Note: the PDK is modified. The flow below ran on IHP SG13G2 with a modified .lib file, in which the cells' delays, pin capacitances and power were randomly rescaled. The results are therefore not those of the original IHP SG13G2. The other PDK files (.lef, .gds, wire RC) are unchanged.

## src/rtl/char_stream_pkg.sv

```systemverilog
// Shared types for the character-stream sink: char width, entry layout,
// writer FSM states and the reader's EOF code.
package char_stream_pkg;

    localparam int CHAR_WIDTH = 8;

    typedef logic [CHAR_WIDTH-1:0] char_t;

    // One buffered stream element; 'last' marks the end of the stream.
    typedef struct packed {
        logic  last;
        char_t ch;
    } stream_entry_t;

    typedef enum logic [1:0] {
        STREAM,
        DRAIN,
        DONE
    } state_e;

    // A truncated read from the reader shows up as an all-ones char.
    localparam char_t EOF_CHAR = '1;

    // Chars the reader emits when it has nothing real to say.
    function automatic logic is_filler_char(input char_t c);
        return (c == '0) || (c == EOF_CHAR);
    endfunction

endpackage

```

## src/rtl/char_fifo.sv

```systemverilog
// Show-ahead synchronous FIFO with occupancy count. The head entry is
// presented on rdata combinationally; push and pop may coincide when full.
module char_fifo #(
    parameter  int DEPTH = 8,
    parameter  int WIDTH = 9,
    localparam int AW    = $clog2(DEPTH),
    localparam int CW    = AW + 1
) (
    input  logic             clock,
    input  logic             reset,
    input  logic             push,
    input  logic [WIDTH-1:0] wdata,
    input  logic             pop,
    output logic [WIDTH-1:0] rdata,
    output logic [CW-1:0]    count,
    output logic             full,
    output logic             empty
);

    localparam logic [CW-1:0] FULL_LVL = CW'(DEPTH);

    logic [WIDTH-1:0] mem_q [DEPTH];
    logic [AW-1:0]    wr_ptr_q, wr_ptr_d;
    logic [AW-1:0]    rd_ptr_q, rd_ptr_d;
    logic [CW-1:0]    count_q,  count_d;

    // Next pointer and occupancy; pointers wrap naturally at the power-of-two depth.
    always_comb begin
        wr_ptr_d = wr_ptr_q;
        rd_ptr_d = rd_ptr_q;
        count_d  = count_q;
        if (push) wr_ptr_d = wr_ptr_q + 1'b1;
        if (pop)  rd_ptr_d = rd_ptr_q + 1'b1;
        case ({push, pop})
            2'b10:   count_d = count_q + 1'b1;
            2'b01:   count_d = count_q - 1'b1;
            default: count_d = count_q;
        endcase
    end

    // Pointer and count registers.
    always_ff @(posedge clock) begin
        if (reset) begin
            wr_ptr_q <= '0;
            rd_ptr_q <= '0;
            count_q  <= '0;
        end else begin
            wr_ptr_q <= wr_ptr_d;
            rd_ptr_q <= rd_ptr_d;
            count_q  <= count_d;
        end
    end

    // Storage write.
    // NOTE: the array is deliberately not reset; stale entries are never
    // visible because the consumer only looks at the head while count != 0.
    always_ff @(posedge clock) begin
        if (push) mem_q[wr_ptr_q] <= wdata;
    end

    assign rdata = mem_q[rd_ptr_q];
    assign count = count_q;
    assign full  = (count_q == FULL_LVL);
    assign empty = (count_q == '0);

endmodule

```

## src/rtl/char_stream_writer.sv

```systemverilog
// Sink end of the reader's char stream: buffers chars in a FIFO, throttles
// the reader with pause, and replays the stream over valid/ready.
// Optional build macro CHAR_STREAM_WRITER_FILTER_EN drops 0x00 / all-ones
// chars before the FIFO (a last-flagged filler still leaves an end marker).
module char_stream_writer
    import char_stream_pkg::*;
#(
    parameter  int CHAR_WIDTH   = char_stream_pkg::CHAR_WIDTH,
    parameter  int DEPTH        = 8,
    parameter  int PAUSE_MARGIN = 2,
    localparam int CW           = $clog2(DEPTH) + 1
) (
    input  logic                  clock,
    input  logic                  reset,
    input  logic                  in_valid,
    input  logic [CHAR_WIDTH-1:0] in_char,
    input  logic                  in_last,
    output logic                  pause,
    output logic                  out_valid,
    output logic [CHAR_WIDTH-1:0] out_char,
    output logic                  out_last,
    input  logic                  out_ready,
    output logic                  has_finished,
    output logic                  overflow,
    output logic [CW-1:0]         count
);

    localparam logic [CW-1:0] PAUSE_LVL = CW'(DEPTH - PAUSE_MARGIN);

    state_e                state_q, state_d;
    logic                  overflow_q, overflow_d;
    logic                  fifo_push, fifo_pop, fifo_full, fifo_empty;
    logic [CHAR_WIDTH:0]   fifo_wdata, fifo_rdata;
    logic                  accept;
    logic [CHAR_WIDTH-1:0] store_char;
    logic                  want_push;

    // Decide whether the incoming char reaches the FIFO and what gets stored.
`ifdef CHAR_STREAM_WRITER_FILTER_EN
    logic filler;
    always_comb begin
        filler     = (in_char == '0) || (in_char == '1);
        accept     = !filler || in_last;
        store_char = filler ? '0 : in_char;
    end
`else
    always_comb begin
        accept     = 1'b1;
        store_char = in_char;
    end
`endif

    char_fifo #(
        .DEPTH (DEPTH),
        .WIDTH (CHAR_WIDTH + 1)
    ) u_fifo (
        .clock (clock),
        .reset (reset),
        .push  (fifo_push),
        .wdata (fifo_wdata),
        .pop   (fifo_pop),
        .rdata (fifo_rdata),
        .count (count),
        .full  (fifo_full),
        .empty (fifo_empty)
    );

    // Handshake, push/overflow qualification, FSM next state and outputs.
    always_comb begin
        state_d    = state_q;
        overflow_d = overflow_q;

        out_valid  = (state_q != DONE) && !fifo_empty;
        out_char   = out_valid ? fifo_rdata[CHAR_WIDTH-1:0] : '0;
        out_last   = out_valid && fifo_rdata[CHAR_WIDTH];
        fifo_pop   = out_valid && out_ready;

        want_push  = in_valid && (state_q == STREAM) && accept;
        fifo_push  = want_push && (!fifo_full || fifo_pop);
        fifo_wdata = {in_last, store_char};

        if (want_push && fifo_full && !fifo_pop) overflow_d = 1'b1;

        case (state_q)
            STREAM:  if (fifo_push && in_last) state_d = DRAIN;
            DRAIN:   if (fifo_pop && out_last) state_d = DONE;
            default: state_d = DONE;
        endcase

        pause        = (count >= PAUSE_LVL) || (state_q == DONE);
        has_finished = (state_q == DONE);
        overflow     = overflow_q;
    end

    // FSM state and sticky overflow flag.
    // NOTE: sequential state uses non-blocking assignments so every flop
    // samples its _d value from before this edge.
    always_ff @(posedge clock) begin
        if (reset) begin
            state_q    <= STREAM;
            overflow_q <= 1'b0;
        end else begin
            state_q    <= state_d;
            overflow_q <= overflow_d;
        end
    end

endmodule

```

## config.mk

```make
export PLATFORM = ihp-sg13g2
export DESIGN_NAME = char_stream_writer
export DESIGN_NICKNAME = d
export VERILOG_FILES = /design/src/rtl/char_stream_pkg.sv /design/src/rtl/char_fifo.sv /design/src/rtl/char_stream_writer.sv
export SDC_FILE = /design/constraint.sdc
export NUM_CORES = 1
export LEC_CHECK = 0
export BUFFER_PORTS_ARGS = -buffer_cell sg13g2_buf_2
export CAP_MARGIN = 30
export CORE_UTILIZATION = 60
export DETAILED_ROUTE_END_ITERATION = 8
export LIB_FILES = /design/modified/sg13g2_stdcell_typ_1p20V_25C.lib
export MAX_ROUTING_LAYER = Metal4
export PLACE_DENSITY = 0.83
export SLEW_MARGIN = 20
export SYNTH_ARGS = -nofsm -noshare
export SYNTH_HDL_FRONTEND = slang
export SYNTH_SLANG_ARGS = --single-unit
```

## constraint.sdc

```tcl
create_clock -name clock -period 1.4 [get_ports clock]
set_clock_uncertainty 0.05 [all_clocks]
set_input_delay 0.14 -clock clock [delete_from_list [all_inputs] [get_ports clock]]
set_output_delay 0.14 -clock clock [all_outputs]
set_load 0.05 [all_outputs]
```

## ihp-sg13g2_excerpts/config.mk

```make
# Excerpt of ihp-sg13g2/config.mk
# The design's config.mk overrides what is set with ?=.
export DONT_USE_CELLS += \
sg13g2_lgcp_1 \
sg13g2_sighold \
sg13g2_slgcp_1 \
sg13g2_dfrbp_2
export IO_PLACER_V ?= Metal2
export IO_PLACER_H ?= Metal3
export CORE_MARGIN ?= 17.5
export PLACE_DENSITY ?= 0.65
export MIN_ROUTING_LAYER    ?= Metal2
export MAX_ROUTING_LAYER    ?= Metal5
```

## ihp-sg13g2_excerpts/tech.lef

```lef
# Excerpt of ihp-sg13g2/lef/sg13g2_tech.lef
LAYER Metal1
  TYPE ROUTING ;
  DIRECTION HORIZONTAL ;
  PITCH 0.42 ;
  WIDTH 0.16 ;
END Metal1
LAYER Metal2
  TYPE ROUTING ;
  DIRECTION VERTICAL ;
  PITCH 0.48 ;
  WIDTH 0.20 ;
END Metal2
LAYER Metal3
  TYPE ROUTING ;
  DIRECTION HORIZONTAL ;
  PITCH 0.42 ;
  WIDTH 0.20 ;
END Metal3
LAYER Metal4
  TYPE ROUTING ;
  DIRECTION VERTICAL ;
  PITCH 0.48 ;
  WIDTH 0.20 ;
END Metal4
LAYER Metal5
  TYPE ROUTING ;
  DIRECTION HORIZONTAL ;
  PITCH 0.42 ;
  WIDTH 0.20 ;
END Metal5
# Excerpt of ihp-sg13g2/lef/sg13g2_stdcell.lef
SITE CoreSite
  CLASS CORE ;
  SIZE 0.48 BY 3.78 ;
END CoreSite
```

## ihp-sg13g2_excerpts/setRC.tcl

```tcl
# Excerpt of ihp-sg13g2/setRC.tcl
# kohm/um and pF/um, for estimates until the routed wires are extracted.
set_layer_rc -layer Metal2 -resistance 2.53519E-03 -capacitance 1.69121E-04
set_layer_rc -layer Metal3 -resistance 1.54329E-03 -capacitance 1.82832E-04
set_layer_rc -layer Metal4 -resistance 6.31424E-04 -capacitance 1.66454E-04
set_layer_rc -layer Metal5 -resistance 6.84051E-04 -capacitance 8.57431E-05
set_wire_rc -signal -resistance 2.07259E-03 -capacitance 1.73072E-04
set_wire_rc -clock -resistance 2.48603E-03 -capacitance 1.44812E-04
```

## ihp-sg13g2_excerpts/modified/cells.lib

```liberty
/* modified .lib (not the original values) */
/* An excerpt, not the whole library; the values are the modified ones that the flow read. Cells:
   for some kinds of gate, the type with the most total area after synthesis (run 1). Some cells of
   the worst setup path after synthesis (run 1) are included. Some of that path's arcs have their
   delay table, with only the index points near the path's slews and loads. Further tables are
   examples, with their first few index points only. Everything else is left out. */
/* /design/modified/sg13g2_stdcell_typ_1p20V_25C.lib (modified) */
library (sg13g2_stdcell_typ_1p20V_25C) {
  delay_model : table_lookup;
  capacitive_load_unit (1,pf);
  leakage_power_unit : "1pW";
  time_unit : "1ns";
  voltage_unit : "1V";
  nom_voltage : 1.2;
  power_lut_template (POWER_7x7ds1) {
    variable_1 : input_transition_time;
    variable_2 : total_output_net_capacitance;
  }
  lu_table_template (TIMING_DELAY_7x7ds1) {
    variable_1 : input_net_transition;
    variable_2 : total_output_net_capacitance;
  }
  power_lut_template (passive_POWER_7x1ds1) {
    variable_1 : input_transition_time;
  }
  cell (sg13g2_a21oi_1) {
    area : 9.072;
    cell_leakage_power : 243.836;
    pin (Y) {
      direction : "output";
      function : "!((A1*A2)+B1)";
      timing () {
        related_pin : "A1";
        timing_sense : negative_unate;
        timing_type : combinational;
        cell_rise (TIMING_DELAY_7x7ds1) {
          index_1 ("0.0186, 0.0966, 0.174");
          index_2 ("0.001, 0.0234");
          values ( \
            "0.0394046, 0.150111", \
            "0.0610242, 0.177376", \
            "0.0728587, 0.2003" \
          );
        }
      }
      internal_power () {
        related_pin : "B1";
        rise_power (POWER_7x7ds1) {
          index_1 ("0.0186, 0.0966, 0.174");
          index_2 ("0.001, 0.0234, 0.039");
          values ( \
            "0.00176382, 0.00211574, 0.00208328", \
            "0.00171707, 0.00192001, 0.00195778", \
            "0.00183819, 0.0018598, 0.0019066" \
          );
        }
      }
    }
    pin (A1) {
      direction : "input";
      capacitance : 0.00217002;
    }
    pin (A2) {
      direction : "input";
      capacitance : 0.00219563;
    }
    pin (B1) {
      direction : "input";
      capacitance : 0.00207237;
    }
  }
  cell (sg13g2_and2_1) {
    area : 9.072;
    cell_leakage_power : 310.999;
    pin (X) {
      direction : "output";
      function : "(A*B)";
      timing () {
        related_pin : "A";
        timing_sense : positive_unate;
        timing_type : combinational;
        cell_rise (TIMING_DELAY_7x7ds1) {
          index_1 ("0.0186, 0.0966, 0.174");
          index_2 ("0.001, 0.0234");
          values ( \
            "0.052375, 0.106715", \
            "0.0778049, 0.132914", \
            "0.0944927, 0.150254" \
          );
        }
      }
    }
    pin (A) {
      direction : "input";
      capacitance : 0.00203405;
    }
    pin (B) {
      direction : "input";
      capacitance : 0.0020289;
    }
  }
  cell (sg13g2_buf_1) {
    area : 7.2576;
    pin (X) {
      direction : "output";
      function : "A";
      timing () {
        related_pin : "A";
        timing_sense : positive_unate;
        timing_type : combinational;
        cell_fall (TIMING_DELAY_7x7ds1) {
          index_1 ("0.0186, 0.0966, 0.174");
          index_2 ("0.001, 0.0234");
          values ( \
            "0.0368888, 0.0755237", \
            "0.0598369, 0.0994952", \
            "0.0737947, 0.114425" \
          );
        }
      }
    }
    pin (A) {
      direction : "input";
      capacitance : 0.00187861;
    }
  }
  cell (sg13g2_buf_4) {
    area : 14.5152;
    cell_leakage_power : 462.175;
    pin (X) {
      direction : "output";
      function : "A";
    }
    pin (A) {
      direction : "input";
      capacitance : 0.00307278;
    }
  }
  cell (sg13g2_dfrbpq_1) {
    area : 48.9888;
    cell_leakage_power : 934.244;
    pin (Q) {
      direction : "output";
      function : "IQ";
      timing () {
        related_pin : "CLK";
        timing_sense : non_unate;
        timing_type : rising_edge;
        cell_rise (TIMING_DELAY_7x7ds1) {
          index_1 ("0.0186, 0.0966, 0.174");
          index_2 ("0.0648, 0.108");
          values ( \
            "0.269394, 0.365027", \
            "0.299717, 0.395414", \
            "0.320138, 0.415805" \
          );
        }
      }
    }
    pin (CLK) {
      direction : "input";
      capacitance : 0.00276968;
      internal_power () {
        rise_power (passive_POWER_7x1ds1) {
          index_1 ("0.0186, 0.0966");
          values ( \
            "0.0112677, 0.0108737" \
          );
        }
      }
    }
    pin (D) {
      direction : "input";
      capacitance : 0.00141962;
    }
    pin (RESET_B) {
      direction : "input";
      capacitance : 0.00508666;
    }
    ff (IQ,IQN) {
      clear : "RESET_B'";
      clocked_on : "CLK";
      next_state : "D";
    }
  }
  cell (sg13g2_inv_1) {
    area : 5.4432;
    cell_leakage_power : 136.087;
    pin (Y) {
      direction : "output";
      function : "!(A)";
      timing () {
        related_pin : "A";
        timing_sense : negative_unate;
        timing_type : combinational;
        cell_rise (TIMING_DELAY_7x7ds1) {
          index_1 ("0.0186, 0.0966");
          index_2 ("0.001, 0.0234");
          values ( \
            "0.0172743, 0.0713134", \
            "0.0334601, 0.106998" \
          );
        }
      }
    }
    pin (A) {
      direction : "input";
      capacitance : 0.00312552;
    }
  }
  cell (sg13g2_mux2_1) {
    area : 18.144;
    cell_leakage_power : 571.506;
    pin (X) {
      direction : "output";
      function : "(!S*A0)+(S*A1)";
      timing () {
        related_pin : "A0";
        timing_sense : positive_unate;
        timing_type : combinational;
        cell_rise (TIMING_DELAY_7x7ds1) {
          index_1 ("0.0186, 0.0966");
          index_2 ("0.001, 0.0234, 0.039");
          values ( \
            "0.0544337, 0.103091, 0.133675", \
            "0.0789026, 0.127789, 0.15844" \
          );
        }
      }
      internal_power () {
        related_pin : "S";
        rise_power (POWER_7x7ds1) {
          index_1 ("0.0186, 0.0966");
          index_2 ("0.001, 0.0234, 0.039");
          values ( \
            "0.00653527, 0.00680931, 0.00682911", \
            "0.00646951, 0.00672965, 0.00677169" \
          );
        }
      }
    }
    pin (A0) {
      direction : "input";
      capacitance : 0.00230786;
    }
    pin (A1) {
      direction : "input";
      capacitance : 0.00239423;
    }
    pin (S) {
      direction : "input";
      capacitance : 0.00419176;
    }
  }
  cell (sg13g2_nand2_1) {
    area : 7.2576;
    cell_leakage_power : 117.806;
    pin (Y) {
      direction : "output";
      function : "!(A*B)";
      timing () {
        related_pin : "A";
        timing_sense : negative_unate;
        timing_type : combinational;
        cell_rise (TIMING_DELAY_7x7ds1) {
          index_1 ("0.0186, 0.0966, 0.174");
          index_2 ("0.001, 0.0234, 0.039");
          values ( \
            "0.01772, 0.067751, 0.101475", \
            "0.0340904, 0.10102, 0.135947", \
            "0.0422599, 0.12738, 0.166479" \
          );
        }
      }
    }
    pin (A) {
      direction : "input";
      capacitance : 0.00242418;
    }
    pin (B) {
      direction : "input";
      capacitance : 0.00250162;
    }
  }
  cell (sg13g2_nor2_1) {
    area : 7.2576;
    cell_leakage_power : 228.04;
    pin (Y) {
      direction : "output";
      function : "!(A+B)";
    }
    pin (A) {
      direction : "input";
      capacitance : 0.00228051;
    }
    pin (B) {
      direction : "input";
      capacitance : 0.00218929;
    }
  }
  cell (sg13g2_nor2b_1) {
    area : 9.072;
    pin (Y) {
      direction : "output";
      function : "!(A+!B_N)";
      timing () {
        related_pin : "A";
        timing_sense : negative_unate;
        timing_type : combinational;
        cell_rise (TIMING_DELAY_7x7ds1) {
          index_1 ("0.0186, 0.0966");
          index_2 ("0.039, 0.0648");
          values ( \
            "0.284082, 0.447269", \
            "0.323007, 0.486814" \
          );
        }
      }
    }
    pin (A) {
      direction : "input";
      capacitance : 0.00219261;
    }
    pin (B_N) {
      direction : "input";
      capacitance : 0.00169945;
    }
  }
  cell (sg13g2_nor4_2) {
    area : 21.7728;
    pin (Y) {
      direction : "output";
      function : "!(A+B+C+D)";
      timing () {
        related_pin : "B";
        timing_sense : negative_unate;
        timing_type : combinational;
        cell_fall (TIMING_DELAY_7x7ds1) {
          index_1 ("0.174, 0.3294");
          index_2 ("0.001, 0.0468");
          values ( \
            "0.0871177, 0.184446", \
            "0.115542, 0.246726" \
          );
        }
      }
    }
    pin (A) {
      direction : "input";
      capacitance : 0.00431916;
    }
    pin (B) {
      direction : "input";
      capacitance : 0.00428787;
    }
    pin (C) {
      direction : "input";
      capacitance : 0.00425404;
    }
    pin (D) {
      direction : "input";
      capacitance : 0.00415048;
    }
  }
  cell (sg13g2_o21ai_1) {
    area : 9.072;
    cell_leakage_power : 265.944;
    pin (Y) {
      direction : "output";
      function : "!((A1+A2)*B1)";
      timing () {
        related_pin : "A1";
        timing_sense : negative_unate;
        timing_type : combinational;
        cell_rise (TIMING_DELAY_7x7ds1) {
          index_1 ("0.0186, 0.0966");
          index_2 ("0.001, 0.0234, 0.039");
          values ( \
            "0.0775361, 0.259407, 0.383941", \
            "0.110604, 0.296997, 0.42186" \
          );
        }
      }
    }
    pin (A1) {
      direction : "input";
      capacitance : 0.00256238;
    }
    pin (A2) {
      direction : "input";
      capacitance : 0.00253886;
    }
    pin (B1) {
      direction : "input";
      capacitance : 0.00243932;
    }
  }
  cell (sg13g2_or2_1) {
    area : 9.072;
    pin (X) {
      direction : "output";
      function : "(A+B)";
      timing () {
        related_pin : "B";
        timing_sense : positive_unate;
        timing_type : combinational;
        cell_fall (TIMING_DELAY_7x7ds1) {
          index_1 ("0.0186, 0.0966");
          index_2 ("0.001, 0.0234");
          values ( \
            "0.112681, 0.197541", \
            "0.15455, 0.240544" \
          );
        }
      }
    }
    pin (A) {
      direction : "input";
      capacitance : 0.00202437;
    }
    pin (B) {
      direction : "input";
      capacitance : 0.00188364;
    }
  }
  cell (sg13g2_or4_1) {
    area : 14.5152;
    cell_leakage_power : 282.969;
    pin (X) {
      direction : "output";
      function : "(A+B+C+D)";
    }
    pin (A) {
      direction : "input";
      capacitance : 0.00212204;
    }
    pin (B) {
      direction : "input";
      capacitance : 0.00204766;
    }
    pin (C) {
      direction : "input";
      capacitance : 0.0020208;
    }
    pin (D) {
      direction : "input";
      capacitance : 0.00195348;
    }
  }
  cell (sg13g2_tiehi) {
    area : 7.2576;
    cell_leakage_power : 103.358;
    pin (L_HI) {
      direction : "output";
      function : "1";
    }
  }
  cell (sg13g2_xor2_1) {
    area : 14.5152;
    cell_leakage_power : 338.215;
    pin (X) {
      direction : "output";
      function : "(A^B)";
      timing () {
        related_pin : "A";
        timing_sense : non_unate;
        timing_type : combinational;
        cell_rise (TIMING_DELAY_7x7ds1) {
          index_1 ("0.0186, 0.0966, 0.174");
          index_2 ("0.001, 0.0234");
          values ( \
            "0.0416956, 0.135374", \
            "0.0620111, 0.158875", \
            "0.0744435, 0.178657" \
          );
        }
      }
    }
    pin (A) {
      direction : "input";
      capacitance : 0.00528565;
    }
    pin (B) {
      direction : "input";
      capacitance : 0.00472476;
    }
  }
}
```

# results with the modified .lib
Cells and area after synthesis (run 1), for the excerpt's cell types --
Instances and area:
- dfrbpq_1 | number 88, area 4311.0 um^2
- mux2_1 | number 75, area 1360.8 um^2
- a21oi_1 | number 17, area 154.2 um^2
- nand2_1 | number 15, area 108.9 um^2
- nor2_1 | number 14, area 101.6 um^2
- buf_4 | number 6, area 87.1 um^2
- xor2_1 | number 4, area 58.1 um^2
- buf_1 | number 7, area 50.8 um^2
- inv_1 | number 6, area 32.7 um^2
- or4_1 | number 2, area 29.0 um^2
- or2_1 | number 3, area 27.2 um^2
- nor4_2 | number 1, area 21.8 um^2
- and2_1 | number 2, area 18.1 um^2
- nor2b_1 | number 2, area 18.1 um^2
- o21ai_1 | number 2, area 18.1 um^2
- tiehi | number 1, area 7.3 um^2
- other types (13) | number 54, area 1081.4 um^2
- all cells | number 299, area 7486.2 um^2

Cell delays on the worst setup path before layout (run 1) --
OpenSTA, ideal clock, no wires.
Start of the path: kind register to output, launch clock arrival 0.0000 ns
Arc by arc:
- dfrbpq_1 | arc CLK -> Q, transitions rise -> rise, slew at the input 0.0000 ns, fanout 6, load 0.0685 pF, arc delay 0.2704 ns, output arrival 0.2704 ns
- nor4_2 | arc B -> Y, transitions rise -> fall, slew at the input 0.2271 ns, fanout 2, load 0.0059 pF, arc delay 0.1085 ns, output arrival 0.3788 ns
- or2_1 | arc B -> X, transitions fall -> fall, slew at the input 0.0730 ns, fanout 1, load 0.0018 pF, arc delay 0.1451 ns, output arrival 0.5240 ns
- buf_1 | arc A -> X, transitions fall -> fall, slew at the input 0.0352 ns, fanout 10, load 0.0214 pF, arc delay 0.0771 ns, output arrival 0.6011 ns
- nor2b_1 | arc A -> Y, transitions fall -> rise, slew at the input 0.0518 ns, fanout 1, load 0.0500 pF, arc delay 0.3704 ns, output arrival 0.9714 ns
End of the path: data arrival time 0.9714 ns, data required time 1.2100 ns, path slack 0.2386 ns

# results with the modified .lib
==> results of run 1 <==
## sequential cells by signal, summed over array words and instances, names as in the netlist, named ones only
name and flops:
overflow 1, state_q 2, u_fifo.count 4, u_fifo.mem_q 72, u_fifo.rd_ptr_q 3, u_fifo.wr_ptr_q 3
## cell usage after synthesis, drive strengths merged (3+ instances only)
cell type / count
or2: 3
a21oi: 17
inv: 6
xnor2: 3
mux4: 18
dfrbpq: 88
nor2: 15
nor4: 3
nand2b: 12
nor3: 4
nand2: 16
buf: 17
mux2: 75
xor2: 4
nand3: 4
## repair_timing
| action | 4_1_cts | 5_1_grt |
|---|---|---|
| endpoints found under the setup margin | 0 | 5 |
| hold endpoints to repair | 6 | 0 |
| hold buffers | 1 | 0 |
| resized for setup | 0 | 1 |
## cell families after synthesis
logic type	synth area share [%]
compound gates	2.302
mux	27.34
other cells	0.09695
buf+inv	2.763
xor+xnor	1.357
simple gates	8.556
flops	57.59
## power by group
part | switching, mW | total, mW | internal, mW
Combinational | 1.01 | 1.71 | 0.706
Clock | 0.618 | 1.28 | 0.657
Sequential | 0.254 | 4.62 | 4.37
## worst max path at each step
stage / startpoint / end / slack (ns) / cells past startpoint
after CTS: u_fifo.count[3] / out_char[7] / 0.05 / 5
after floorplan: u_fifo.count[2] / out_last / 0.24 / 4
final: u_fifo.count[3] / out_char[7] / 0.13 / 5
after global placement: in_valid / u_fifo.mem_q[3][2] / 0.24 / 7
after global routing: u_fifo.count[2] / out_char[5] / 0.03 / 5
after detailed placement: in_valid / u_fifo.mem_q[3][3] / 0.21 / 7
## stage by stage
step	power [mW]	hold WS [ns]	setup slack, ns
after floorplan	5.840	0.1409	0.2386
after global placement	6.292	0.1686	0.2360
after detailed placement	6.358	0.1752	0.2050
after CTS	7.656	0.02783	0.05165
after global routing	7.962	0.02484	0.02943
final	7.611	0.04140	0.1290
## worst max-delay path: stages, from the launching register on
cell and delay (ns):
dfrbpq_1 0.17, nor4_2 0.21, or2_2 0.24, buf_1 0.11, a21oi_1 0.04, buf_2 0.10
## layout make-up
type                       count  area [um2]
sequential                    88        4311
fill                         488        3355
multi-input combinational    187        2963
tie                           88       638.7
timing repair buffer          56       471.7
clock buffer                  17       391.9
clock inverter                 8       43.55
inverter                       6       32.66
## layer usage
layer   wire [um]  part of all wire, %
Metal5          0                    0
Metal4        476                  4.0
Metal3       4682                   39
Metal2       6778                   57
==> qor.json, run 1 <==
{
  "status": {"value": "finished with violations"},
  "violations_in_the_final_reports": {"value": "max-fanout violations"},
  "crit_type": {"value": "flip-flop to output pin"},
  "gr-total-overflow": {"value": 0},
  "timing.max_slew.rel_slack": {"value": 88.40, "unit": "%"},
  "finish.cell_count_without_fillers": {"value": 450},
  "post_synth.cell_area_avg": {"value": 25.04, "unit": "um2"},
  "timing.hold.worst_path_depth": {"value": 3},
  "postSynth.topFlopCell": {"value": "dfrbpq_1"},
  "holdCritStartpoint": {"value": "in_last"},
  "synth-warning-count": {"value": 1},
  "post-route-drc-count": {"value": 0},
  "drtIter0Drc": {"value": 155},
  "floorplan.die_area": {"value": 21520, "unit": "um2"},
  "commonest_non_fill_non_tap_cells_in_the_layout": {"value": "dfrbpq_1, tiehi, mux2_1, buf_2, buf_1"},
  "grt_start_max_net_pins": {"value": 17},
  "cts.repair_timing.setup_buffer_count": {"value": 0},
  "synth_top_area_share": {"value": 57.59, "unit": "%"},
  "report.final.hold_viol_count": {"value": 0},
  "cts_num_sinks": {"value": 88},
  "r2r_start": {"value": "state_q[0]"},
  "floorplan.initialDensity": {"value": 61.33, "unit": "%"},
  "detail-route-antenna-nets": {"value": 0},
  "critPathCaptureType": {"value": "output pin"},
  "max_clock_freq": {"value": 0.7868, "unit": "GHz"},
  "drt_pass1_iterations": {"value": 4},
  "dieHeight": {"value": 146.7, "unit": "um"},
  "tritoncts": {"value": "done"},
  "path_clk_slew": {"value": 0.02, "unit": "ns"},
  "dpl_cell_area": {"value": 8399, "unit": "um2"},
  "worstHoldEndpoint": {"value": "state_q[0]"},
  "critical_path_launch_point_type": {"value": "flip-flop"},
  "cts_max_level": {"value": 4},
  "detailroute.via_count": {"value": 2603},
  "grt_pass1_wl": {"value": 19000, "unit": "um"},
  "rows": {"value": 29},
  "wl_per_cell": {"value": 26.52, "unit": "um"},
  "grt_busiest_layer": {"value": "Metal2"},
  "num_antenna_cells": {"value": 0},
  "pin_count": {"value": 30},
  "rrSetupSlack": {"value": 0.19, "unit": "ns"},
  "critPathArrivalTime": {"value": 1.08, "unit": "ns"},
  "antenna_found_initial": {"value": 0},
  "cts_made_buffers": {"value": 17},
  "period_share": {"value": 90.79, "unit": "%"},
  "utilization": {"value": 72.52, "unit": "%"},
  "post_drt_via_cell_ratio": {"value": 5.784},
  "timing.final.max_slew_violations": {"value": 0},
  "grt_use_metal4": {"value": 0.3003, "unit": "%"},
  "post-synth-top-area-cell": {"value": "dfrbpq_1"},
  "critical_path_peak_fanout": {"value": 7},
  "hpwlAfterDp": {"value": 8923, "unit": "um"},
  "count_of_buffers_inserted_at_the_top_level_ports": {"value": 29},
  "synth_unique_cells": {"value": 29},
  "setup_tns": {"value": 0, "unit": "ns"},
  "cts_root_buf": {"value": "buf_4"},
  "synth_area": {"value": 7486, "unit": "um2"},
  "grt.total_usage": {"value": 11.20, "unit": "%"},
  "syn_inst": {"value": 299},
  "hold_class": {"value": "input pin to flip-flop"},
  "grt_pass1_vias": {"value": 2801},
  "fin_nets": {"value": 457},
  "worstPathRequired": {"value": 1.21, "unit": "ns"},
  "max_fanout_violation_count": {"value": 1},
  "tapCellCount": {"value": 0},
  "rr_endpoint": {"value": "u_fifo.mem_q[3][3]"},
  "clock_latency": {"value": 0.21, "unit": "ns"},
  "placed_cells_incl_taps": {"value": 424},
  "ir_worst_vdd": {"value": 5.706, "unit": "mV"},
  "worst-r2r-cell-count": {"value": 6},
  "areaGrowthSynthToFinish": {"value": 18.25, "unit": "%"},
  "power_per_cell_area": {"value": 859.8, "unit": "nW/um2"},
  "grt_use_metal3": {"value": 11.17, "unit": "%"},
  "wl": {"value": 11940, "unit": "um"},
  "worstMarginPinSlew": {"value": 0.2909, "unit": "ns"},
  "synth.yosys.seq_area_share": {"value": 57.59, "unit": "%"},
  "drv.max_cap_violation_count": {"value": 0},
  "cts_max_path_buffers": {"value": 2},
  "global_route_metal2_usage": {"value": 22.14, "unit": "%"},
  "setup_viol": {"value": 0},
  "power_leakage": {"value": 493.0, "unit": "nW"},
  "layout.cell_area.non_filler": {"value": 8852, "unit": "um2"},
  "die_w": {"value": 146.7, "unit": "um"},
  "rsz0062_at_grt": {"value": "no"},
  "period_minus_slack": {"value": 1.271, "unit": "ns"},
  "core-area": {"value": 12210, "unit": "um2"},
  "placer_congestion_estimate": {"value": 0.5564},
  "post_route_cells_drive_above_1_share": {"value": 12.44, "unit": "%"},
  "yosys_register_bits": {"value": 88},
  "ys_top_cells_by_area": {"value": "dfrbpq_1, mux2_1, mux4_1"}
}
(Power assumes the default switching activity.)
==> run 2: changes to the inputs <==
--- a/config.mk
+++ b/config.mk
@@ -15,4 +15,5 @@
 export SLEW_MARGIN = 20
 export SYNTH_ARGS = -nofsm -noshare
 export SYNTH_HDL_FRONTEND = slang
+export SYNTH_HIERARCHICAL = 1
 export SYNTH_SLANG_ARGS = --single-unit
# results with the modified .lib
==> run 2 against run 1 <==
  * The flow still finishes with violations (max-fanout violations)
  * Largest power group unchanged
  * Critical path type is now flip-flop to flip-flop
  * Fmax decreased by 3.7%
  * First-iteration DRC count decreased by 43%
  * Sequential power increased by 2%
  * Synthesized area increased by 0.34%
  * Via count decreased by 5.5%
==> qor.json, run 2 <==
{
  "status": {"value": "finished with violations"},
  "violations_in_the_final_reports": {"value": "max-fanout violations"},
  "count_of_buffers_inserted_at_the_top_level_ports": {"value": 29},
  "setup_tns": {"value": 0, "unit": "ns"},
  "tapCellCount": {"value": 0},
  "number_of_flip_flops_in_the_largest_register": {"value": 72},
  "synth_unique_cells": {"value": 28},
  "synth_area": {"value": 7512, "unit": "um2"},
  "timing.max_slew.rel_slack": {"value": 90.88, "unit": "%"},
  "cts_max_path_buffers": {"value": 2},
  "period_minus_slack": {"value": 1.320, "unit": "ns"},
  "die_w": {"value": 146.9, "unit": "um"},
  "commonest_non_fill_non_tap_cells_in_the_layout": {"value": "dfrbpq_1, tiehi, mux2_1, buf_2, buf_1"},
  "grt_pass1_wl": {"value": 18500, "unit": "um"},
  "num_antenna_cells": {"value": 0},
  "synth_common_cells": {"value": "dfrbpq_1, mux2_1, nor2_1, mux4_1, and2_1"},
  "critical_path_launch_point_type": {"value": "flip-flop"},
  "path_clk_slew": {"value": 0.02, "unit": "ns"},
  "wl": {"value": 11370, "unit": "um"},
  "max_fanout_violation_count": {"value": 1},
  "period_share": {"value": 94.26, "unit": "%"},
  "drv.max_cap_violation_count": {"value": 0},
  "synth.yosys.seq_area_share": {"value": 57.39, "unit": "%"},
  "yosys_register_bits": {"value": 88},
  "setup_viol": {"value": 0},
  "cts_num_sinks": {"value": 88},
  "largest-register": {"value": "u_fifo/mem_q"},
  "grt_pass1_vias": {"value": 2740},
  "max_clock_freq": {"value": 0.7578, "unit": "GHz"},
  "power_leakage": {"value": 486.0, "unit": "nW"},
  "fin_nets": {"value": 446},
  "drtIter0Drc": {"value": 89},
  "critical_path_peak_fanout": {"value": 6},
  "placed_cells_incl_taps": {"value": 413},
  "worstMarginPinSlew": {"value": 0.2286, "unit": "ns"},
  "tritoncts": {"value": "done"},
  "core-area": {"value": 12210, "unit": "um2"},
  "drt_pass1_iterations": {"value": 4},
  "rows": {"value": 29},
  "utilization": {"value": 72.31, "unit": "%"},
  "total_power": {"value": 7.969, "unit": "mW"},
  "floorplan.initialDensity": {"value": 61.53, "unit": "%"},
  "finish.cell_count_without_fillers": {"value": 439},
  "detail-route-antenna-nets": {"value": 0},
  "rsz0062_at_grt": {"value": "no"},
  "placer_congestion_estimate": {"value": 0.5664},
  "finalHoldWorstSlack": {"value": 0.02458, "unit": "ns"},
  "cts_max_level": {"value": 4},
  "areaGrowthSynthToFinish": {"value": 17.51, "unit": "%"},
  "post-synth-top-area-cell": {"value": "dfrbpq_1"},
  "postSynth.topFlopCell": {"value": "dfrbpq_1"},
  "cts_root_buf": {"value": "buf_4"},
  "report.final.hold_viol_count": {"value": 0},
  "post_synth.cell_area_avg": {"value": 26.26, "unit": "um2"},
  "synth.most_common_cell": {"value": "dfrbpq_1"},
  "detailroute.via_count": {"value": 2460},
  "dieHeight": {"value": 146.9, "unit": "um"},
  "hold_class": {"value": "input pin to flip-flop"},
  "antenna_found_initial": {"value": 0},
  "pin_count": {"value": 30},
  "synth_top_area_share": {"value": 57.39, "unit": "%"},
  "cts_made_buffers": {"value": 17},
  "timing.final.max_slew_violations": {"value": 0},
  "critPathArrivalTime": {"value": 1.38, "unit": "ns"},
  "grt_start_max_net_pins": {"value": 17},
  "hpwlAfterDp": {"value": 8440, "unit": "um"},
  "syn_inst": {"value": 286},
  "wl_per_cell": {"value": 25.91, "unit": "um"},
  "ir_worst_vdd": {"value": 10.16, "unit": "mV"},
  "post_drt_via_cell_ratio": {"value": 5.604},
  "critPathCaptureType": {"value": "flip-flop"},
  "floorplan.die_area": {"value": 21580, "unit": "um2"},
  "power_per_cell_area": {"value": 902.8, "unit": "nW/um2"},
  "gr-total-overflow": {"value": 0},
  "crit_type": {"value": "flip-flop to flip-flop"},
  "grt.total_usage": {"value": 10.80, "unit": "%"},
  "worstPathRequired": {"value": 1.46, "unit": "ns"},
  "post_route_cells_drive_above_1_share": {"value": 12.98, "unit": "%"},
  "clock_latency": {"value": 0.21, "unit": "ns"},
  "ys_top_cells_by_area": {"value": "dfrbpq_1, mux2_1, mux4_1"},
  "post-route-drc-count": {"value": 0},
  "synth-warning-count": {"value": 4}
}
[run 2: cell types whose count changed after synthesis, sizes merged, moves of 3 or more]
cell	change
or2	-3
nand2b	-5
nor2b	+4
nand2	-10
mux2	+8
nor2	+7
inv	-4
a21oi	-14
and2	+10
nor4	-3
[run 2: layout make-up]
| class | instances | area (um2) |
|---|---|---|
| tie cells | 88 | 638.7 |
| clock buffers | 17 | 391.9 |
| multi-input cells | 178 | 2947 |
| repair buffers | 58 | 484.4 |
| flip-flops and latches | 88 | 4311 |
| inverters | 2 | 10.89 |
| clock inverters | 8 | 43.55 |
| fillers | 515 | 3380 |
[run 2: critical path: stages (launching register included)]
cell and delay, ns:
dfrbpq_1 0.19, nor3_2 0.08, nor2b_2 0.11, nand2b_1 0.09
nand2_1 0.04, and3_1 0.14, nand3_1 0.10, nor2_2 0.21
buf_1 0.11, mux2_1 0.11
[run 2: kinds of logic after synthesis]
family / synth area share [%]
xor gates and xnor gates: 1.932
buffers and inverters: 3.430
other: 0.1932
DFF: 57.39
muxes: 29.18
AOI/OAI and AO/OA: 0.6275
and+or+nand+nor: 7.246
[run 2: repair_timing]
action                     CTS  global route
hold buffers                 1             0
hold endpoints to repair     2             0
pin swaps                    0             1
resized for setup            1             3
setup endpoints to repair    5            19
setup buffers                0             0
[run 2: metrics by stage]
step | setup slack (ns) | instance area (um2)
after floorplan | 0.01201 | 8136
after detailed placement | 0.04249 | 8357
after global routing | 0.001922 | 8827
after CTS | 0.02076 | 8813
after global placement | 0.1441 | 8357
final | 0.08040 | 8827
[run 2: layer usage]
| metal | up-vias | track usage, % | routed length (um) |
|---|---|---|---|
| Metal1 | 1324 | - | - |
| Metal2 | 1109 | 20.74 | 6472 |
| Metal3 | 27 | 11.45 | 4805 |
| Metal4 | 0 | 0 | 94 |
| Metal5 | - | - | 0 |
[run 2: worst paths after layout]
kind	slack, ns	cells past startpoint	endpoint	startpoint
hold / removal	0.02	3	state_q[0]	in_valid
hold reg to reg	0.19	1	u_fifo/mem_q[7][0]	u_fifo/mem_q[7][0]
setup / recovery	0.08	9	u_fifo/mem_q[3][4]	u_fifo/count[1]
setup reg to reg	0.08	9	u_fifo/mem_q[3][4]	u_fifo/count[1]
[run 2: power breakdown]
| group | internal (mW) | switching, mW |
|---|---|---|
| Clock | 0.657 | 0.608 |
| Combinational | 0.850 | 1.14 |
| Sequential | 4.45 | 0.263 |
==> run 3: changes to the inputs <==
--- a/config.mk
+++ b/config.mk
@@ -9,6 +9,7 @@
 export CAP_MARGIN = 30
 export CORE_UTILIZATION = 60
 export DETAILED_ROUTE_END_ITERATION = 8
+export HOLD_SLACK_MARGIN = 0.08
 export LIB_FILES = /design/modified/sg13g2_stdcell_typ_1p20V_25C.lib
 export MAX_ROUTING_LAYER = Metal4
 export PLACE_DENSITY = 0.83
# results with the modified .lib
==> run 3 against run 2 <==
  * The run still ends with max-fanout violations unresolved
  * Register-to-register slack about the same
  * Fmax up 0.28%
  * Worst hold slack better by 0.091 ns
  * Clock power about the same
  * Sequential share of layout area down 0.89 points
  * Global-route usage up 0.091 points
  * Final cell count up 2.3%
  * Cell area up 1.8%
  * Utilization up 1.3 points
  * Sequential cell count unchanged
  * Total power up 0.17%
  * Critical path type unchanged
==> qor.json, run 3 (same netlist as run 2, synthesis figures left out) <==
{
  "dieHeight": {"value": 146.9, "unit": "um"},
  "period_minus_slack": {"value": 1.316, "unit": "ns"},
  "cts_max_path_buffers": {"value": 2},
  "cts_made_buffers": {"value": 17},
  "grt_start_max_net_pins": {"value": 17},
  "commonest_non_fill_non_tap_cells_in_the_layout": {"value": "dfrbpq_1, tiehi, mux2_1, buf_2, buf_1"},
  "core-area": {"value": 12210, "unit": "um2"},
  "cts_root_buf": {"value": "buf_4"},
  "max_fanout_violation_count": {"value": 1},
  "cts.repair_timing.setup_buffer_count": {"value": 0},
  "timing.max_slew.rel_slack": {"value": 90.69, "unit": "%"},
  "internal_cell_power": {"value": 5.966, "unit": "mW"},
  "hold_class": {"value": "input pin to flip-flop"},
  "critPathCaptureType": {"value": "flip-flop"},
  "metal2Wirelength": {"value": 6523, "unit": "um"},
  "grt.total_usage": {"value": 10.89, "unit": "%"},
  "drt_pass1_iterations": {"value": 4},
  "wl": {"value": 11450, "unit": "um"},
  "detailroute.via_count": {"value": 2500},
  "grt_pass1_wl": {"value": 18740, "unit": "um"},
  "timing.final.max_slew_violations": {"value": 0},
  "ir_worst_vdd": {"value": 11.75, "unit": "mV"},
  "power_per_cell_area": {"value": 887.9, "unit": "nW/um2"},
  "total_power": {"value": 7.982, "unit": "mW"},
  "critPathArrivalTime": {"value": 1.38, "unit": "ns"},
  "setup_viol": {"value": 0},
  "rows": {"value": 29},
  "number_of_flip_flops_in_the_largest_register": {"value": 72},
  "pwr-share-comb": {"value": 25.1, "unit": "%"},
  "antenna_found_initial": {"value": 0},
  "seq_power_share": {"value": 59.0, "unit": "%"},
  "rsz0062_at_grt": {"value": "no"},
  "setup_tns": {"value": 0, "unit": "ns"},
  "largest-register": {"value": "u_fifo/mem_q"},
  "placer_congestion_estimate": {"value": 0.5664},
  "post_drt_via_cell_ratio": {"value": 5.568},
  "crit_path_cell_chain": {"value": "nor3_2, nor2b_2, nand2b_1, nand2_1, and3_1, nand3_1, nor2_2, buf_1, mux2_1"},
  "clock_latency": {"value": 0.21, "unit": "ns"},
  "tapCellCount": {"value": 0},
  "crit_type": {"value": "flip-flop to flip-flop"},
  "detailroute.wirelength.metal3": {"value": 4831, "unit": "um"},
  "pin_count": {"value": 30},
  "worst_path_largest_cell_delay": {"value": 0.20, "unit": "ns"},
  "cts_max_level": {"value": 4},
  "worstPathRequired": {"value": 1.47, "unit": "ns"},
  "status": {"value": "finished with violations"},
  "areaGrowthSynthToFinish": {"value": 19.69, "unit": "%"},
  "switching_share": {"value": 25.25, "unit": "%"},
  "drtIter0Drc": {"value": 82},
  "worst_path_max_delay_cell": {"value": "nor2_2"},
  "cts_num_sinks": {"value": 88},
  "fin_nets": {"value": 456},
  "wl_per_cell": {"value": 25.49, "unit": "um"},
  "final_critical_path_setup_slack": {"value": 0.08407, "unit": "ns"},
  "gr-total-overflow": {"value": 0},
  "report.final.hold_viol_count": {"value": 0},
  "count_of_buffers_inserted_at_the_top_level_ports": {"value": 29},
  "worstMarginPinSlew": {"value": 0.2334, "unit": "ns"},
  "hpwlAfterDp": {"value": 8440, "unit": "um"},
  "max_clock_freq": {"value": 0.7599, "unit": "GHz"},
  "critical_path_launch_point_type": {"value": "flip-flop"},
  "share_clk_of_total_power": {"value": 15.9, "unit": "%"},
  "critical_path_peak_fanout": {"value": 6},
  "switchingPower": {"value": 2.016, "unit": "mW"},
  "floorplan.initialDensity": {"value": 61.53, "unit": "%"},
  "die_w": {"value": 146.9, "unit": "um"},
  "post_route_cells_drive_above_1_share": {"value": 12.69, "unit": "%"},
  "drv.max_cap_violation_count": {"value": 0},
  "pre_cts_ws": {"value": 0.04249, "unit": "ns"},
  "layout.filler_cells": {"value": 491},
  "post-route-drc-count": {"value": 0},
  "period_share": {"value": 93.99, "unit": "%"},
  "grt_pass1_vias": {"value": 2787},
  "tritoncts": {"value": "done"},
  "num_antenna_cells": {"value": 0},
  "metal4RoutedLength": {"value": 90, "unit": "um"},
  "path_clk_slew": {"value": 0.02, "unit": "ns"},
  "violations_in_the_final_reports": {"value": "max-fanout violations"},
  "power_leakage": {"value": 478.1, "unit": "nW"},
  "floorplan.die_area": {"value": 21580, "unit": "um2"},
  "detail-route-antenna-nets": {"value": 0}
}
## run 3: routing by layer
metal | GRT usage, % | part of all wire [%] | up-vias
Metal1 | - | - | 1344
Metal2 | 20.85 | 57 | 1139
Metal3 | 11.59 | 42 | 17
Metal4 | 0 | 0.79 | 0
Metal5 | - | 0 | -
## run 3: area by class of cell
| cell class | instances | area, um2 | area share (%) |
|---|---|---|---|
| tie cells | 88 | 638.7 | 7.104 |
| flip-flops and latches | 88 | 4311 | 47.95 |
| clock inverters | 8 | 43.55 | 0.4844 |
| clock buffers | 17 | 391.9 | 4.359 |
| repair buffers | 68 | 647.7 | 7.205 |
| inverters | 2 | 10.89 | 0.1211 |
| multi-input cells | 178 | 2947 | 32.77 |
## run 3: worst paths after layout
kind | start | to | slack [ns] | depth (start not counted)
worst max-delay path | u_fifo/count[1] | u_fifo/mem_q[3][4] | 0.08 | 9
worst max register to register | u_fifo/count[1] | u_fifo/mem_q[3][4] | 0.08 | 9
worst min-delay path | out_ready | overflow | 0.12 | 4
worst min register to register | u_fifo/mem_q[7][0] | u_fifo/mem_q[7][0] | 0.19 | 1
## run 3: critical path, delay by kind of cell (launching register included)
| family | cells | cell delay (ns) |
|---|---|---|
| flip-flops | 1 | 0.19 |
| AND/OR/NAND/NOR | 7 | 0.76 |
| buffers and inverters | 1 | 0.11 |
| multiplexers | 1 | 0.11 |
## run 3: metrics by stage
step / cells / utilization [%] / instance area, um2 / hold WS [ns]
6_report: 449 / 73.65 / 8990 / 0.1160
5_1_grt: 449 / 73.65 / 8990 / 0.1180
2_1_floorplan: 372 / - / 8136 / 0.1325
3_5_place_dp: 413 / 68.46 / 8357 / 0.1804
3_3_place_gp: 413 / 68.46 / 8357 / 0.1690
4_1_cts: 449 / 73.53 / 8976 / 0.09498
## run 3: power by group through the flow
| stage | combinational [mW] | clock (mW) | sequential [mW] |
|---|---|---|---|
| detailed placement | 1.98 | 0 | 4.73 |
| global placement | 1.93 | 0 | 4.71 |
| finish | 2.01 | 1.27 | 4.71 |
| floorplan | 1.49 | 0 | 4.69 |
| global route | 2.20 | 1.40 | 4.77 |
| CTS | 2.02 | 1.29 | 4.71 |
## run 3: timing repair
| item | CTS | global route |
|---|---|---|
| endpoints found under the setup margin | 5 | 19 |
| gates resized for setup | 1 | 3 |
| endpoints found under the hold margin | 67 | 0 |
| pin swaps | 0 | 1 |
| hold buffers | 11 | 0 |
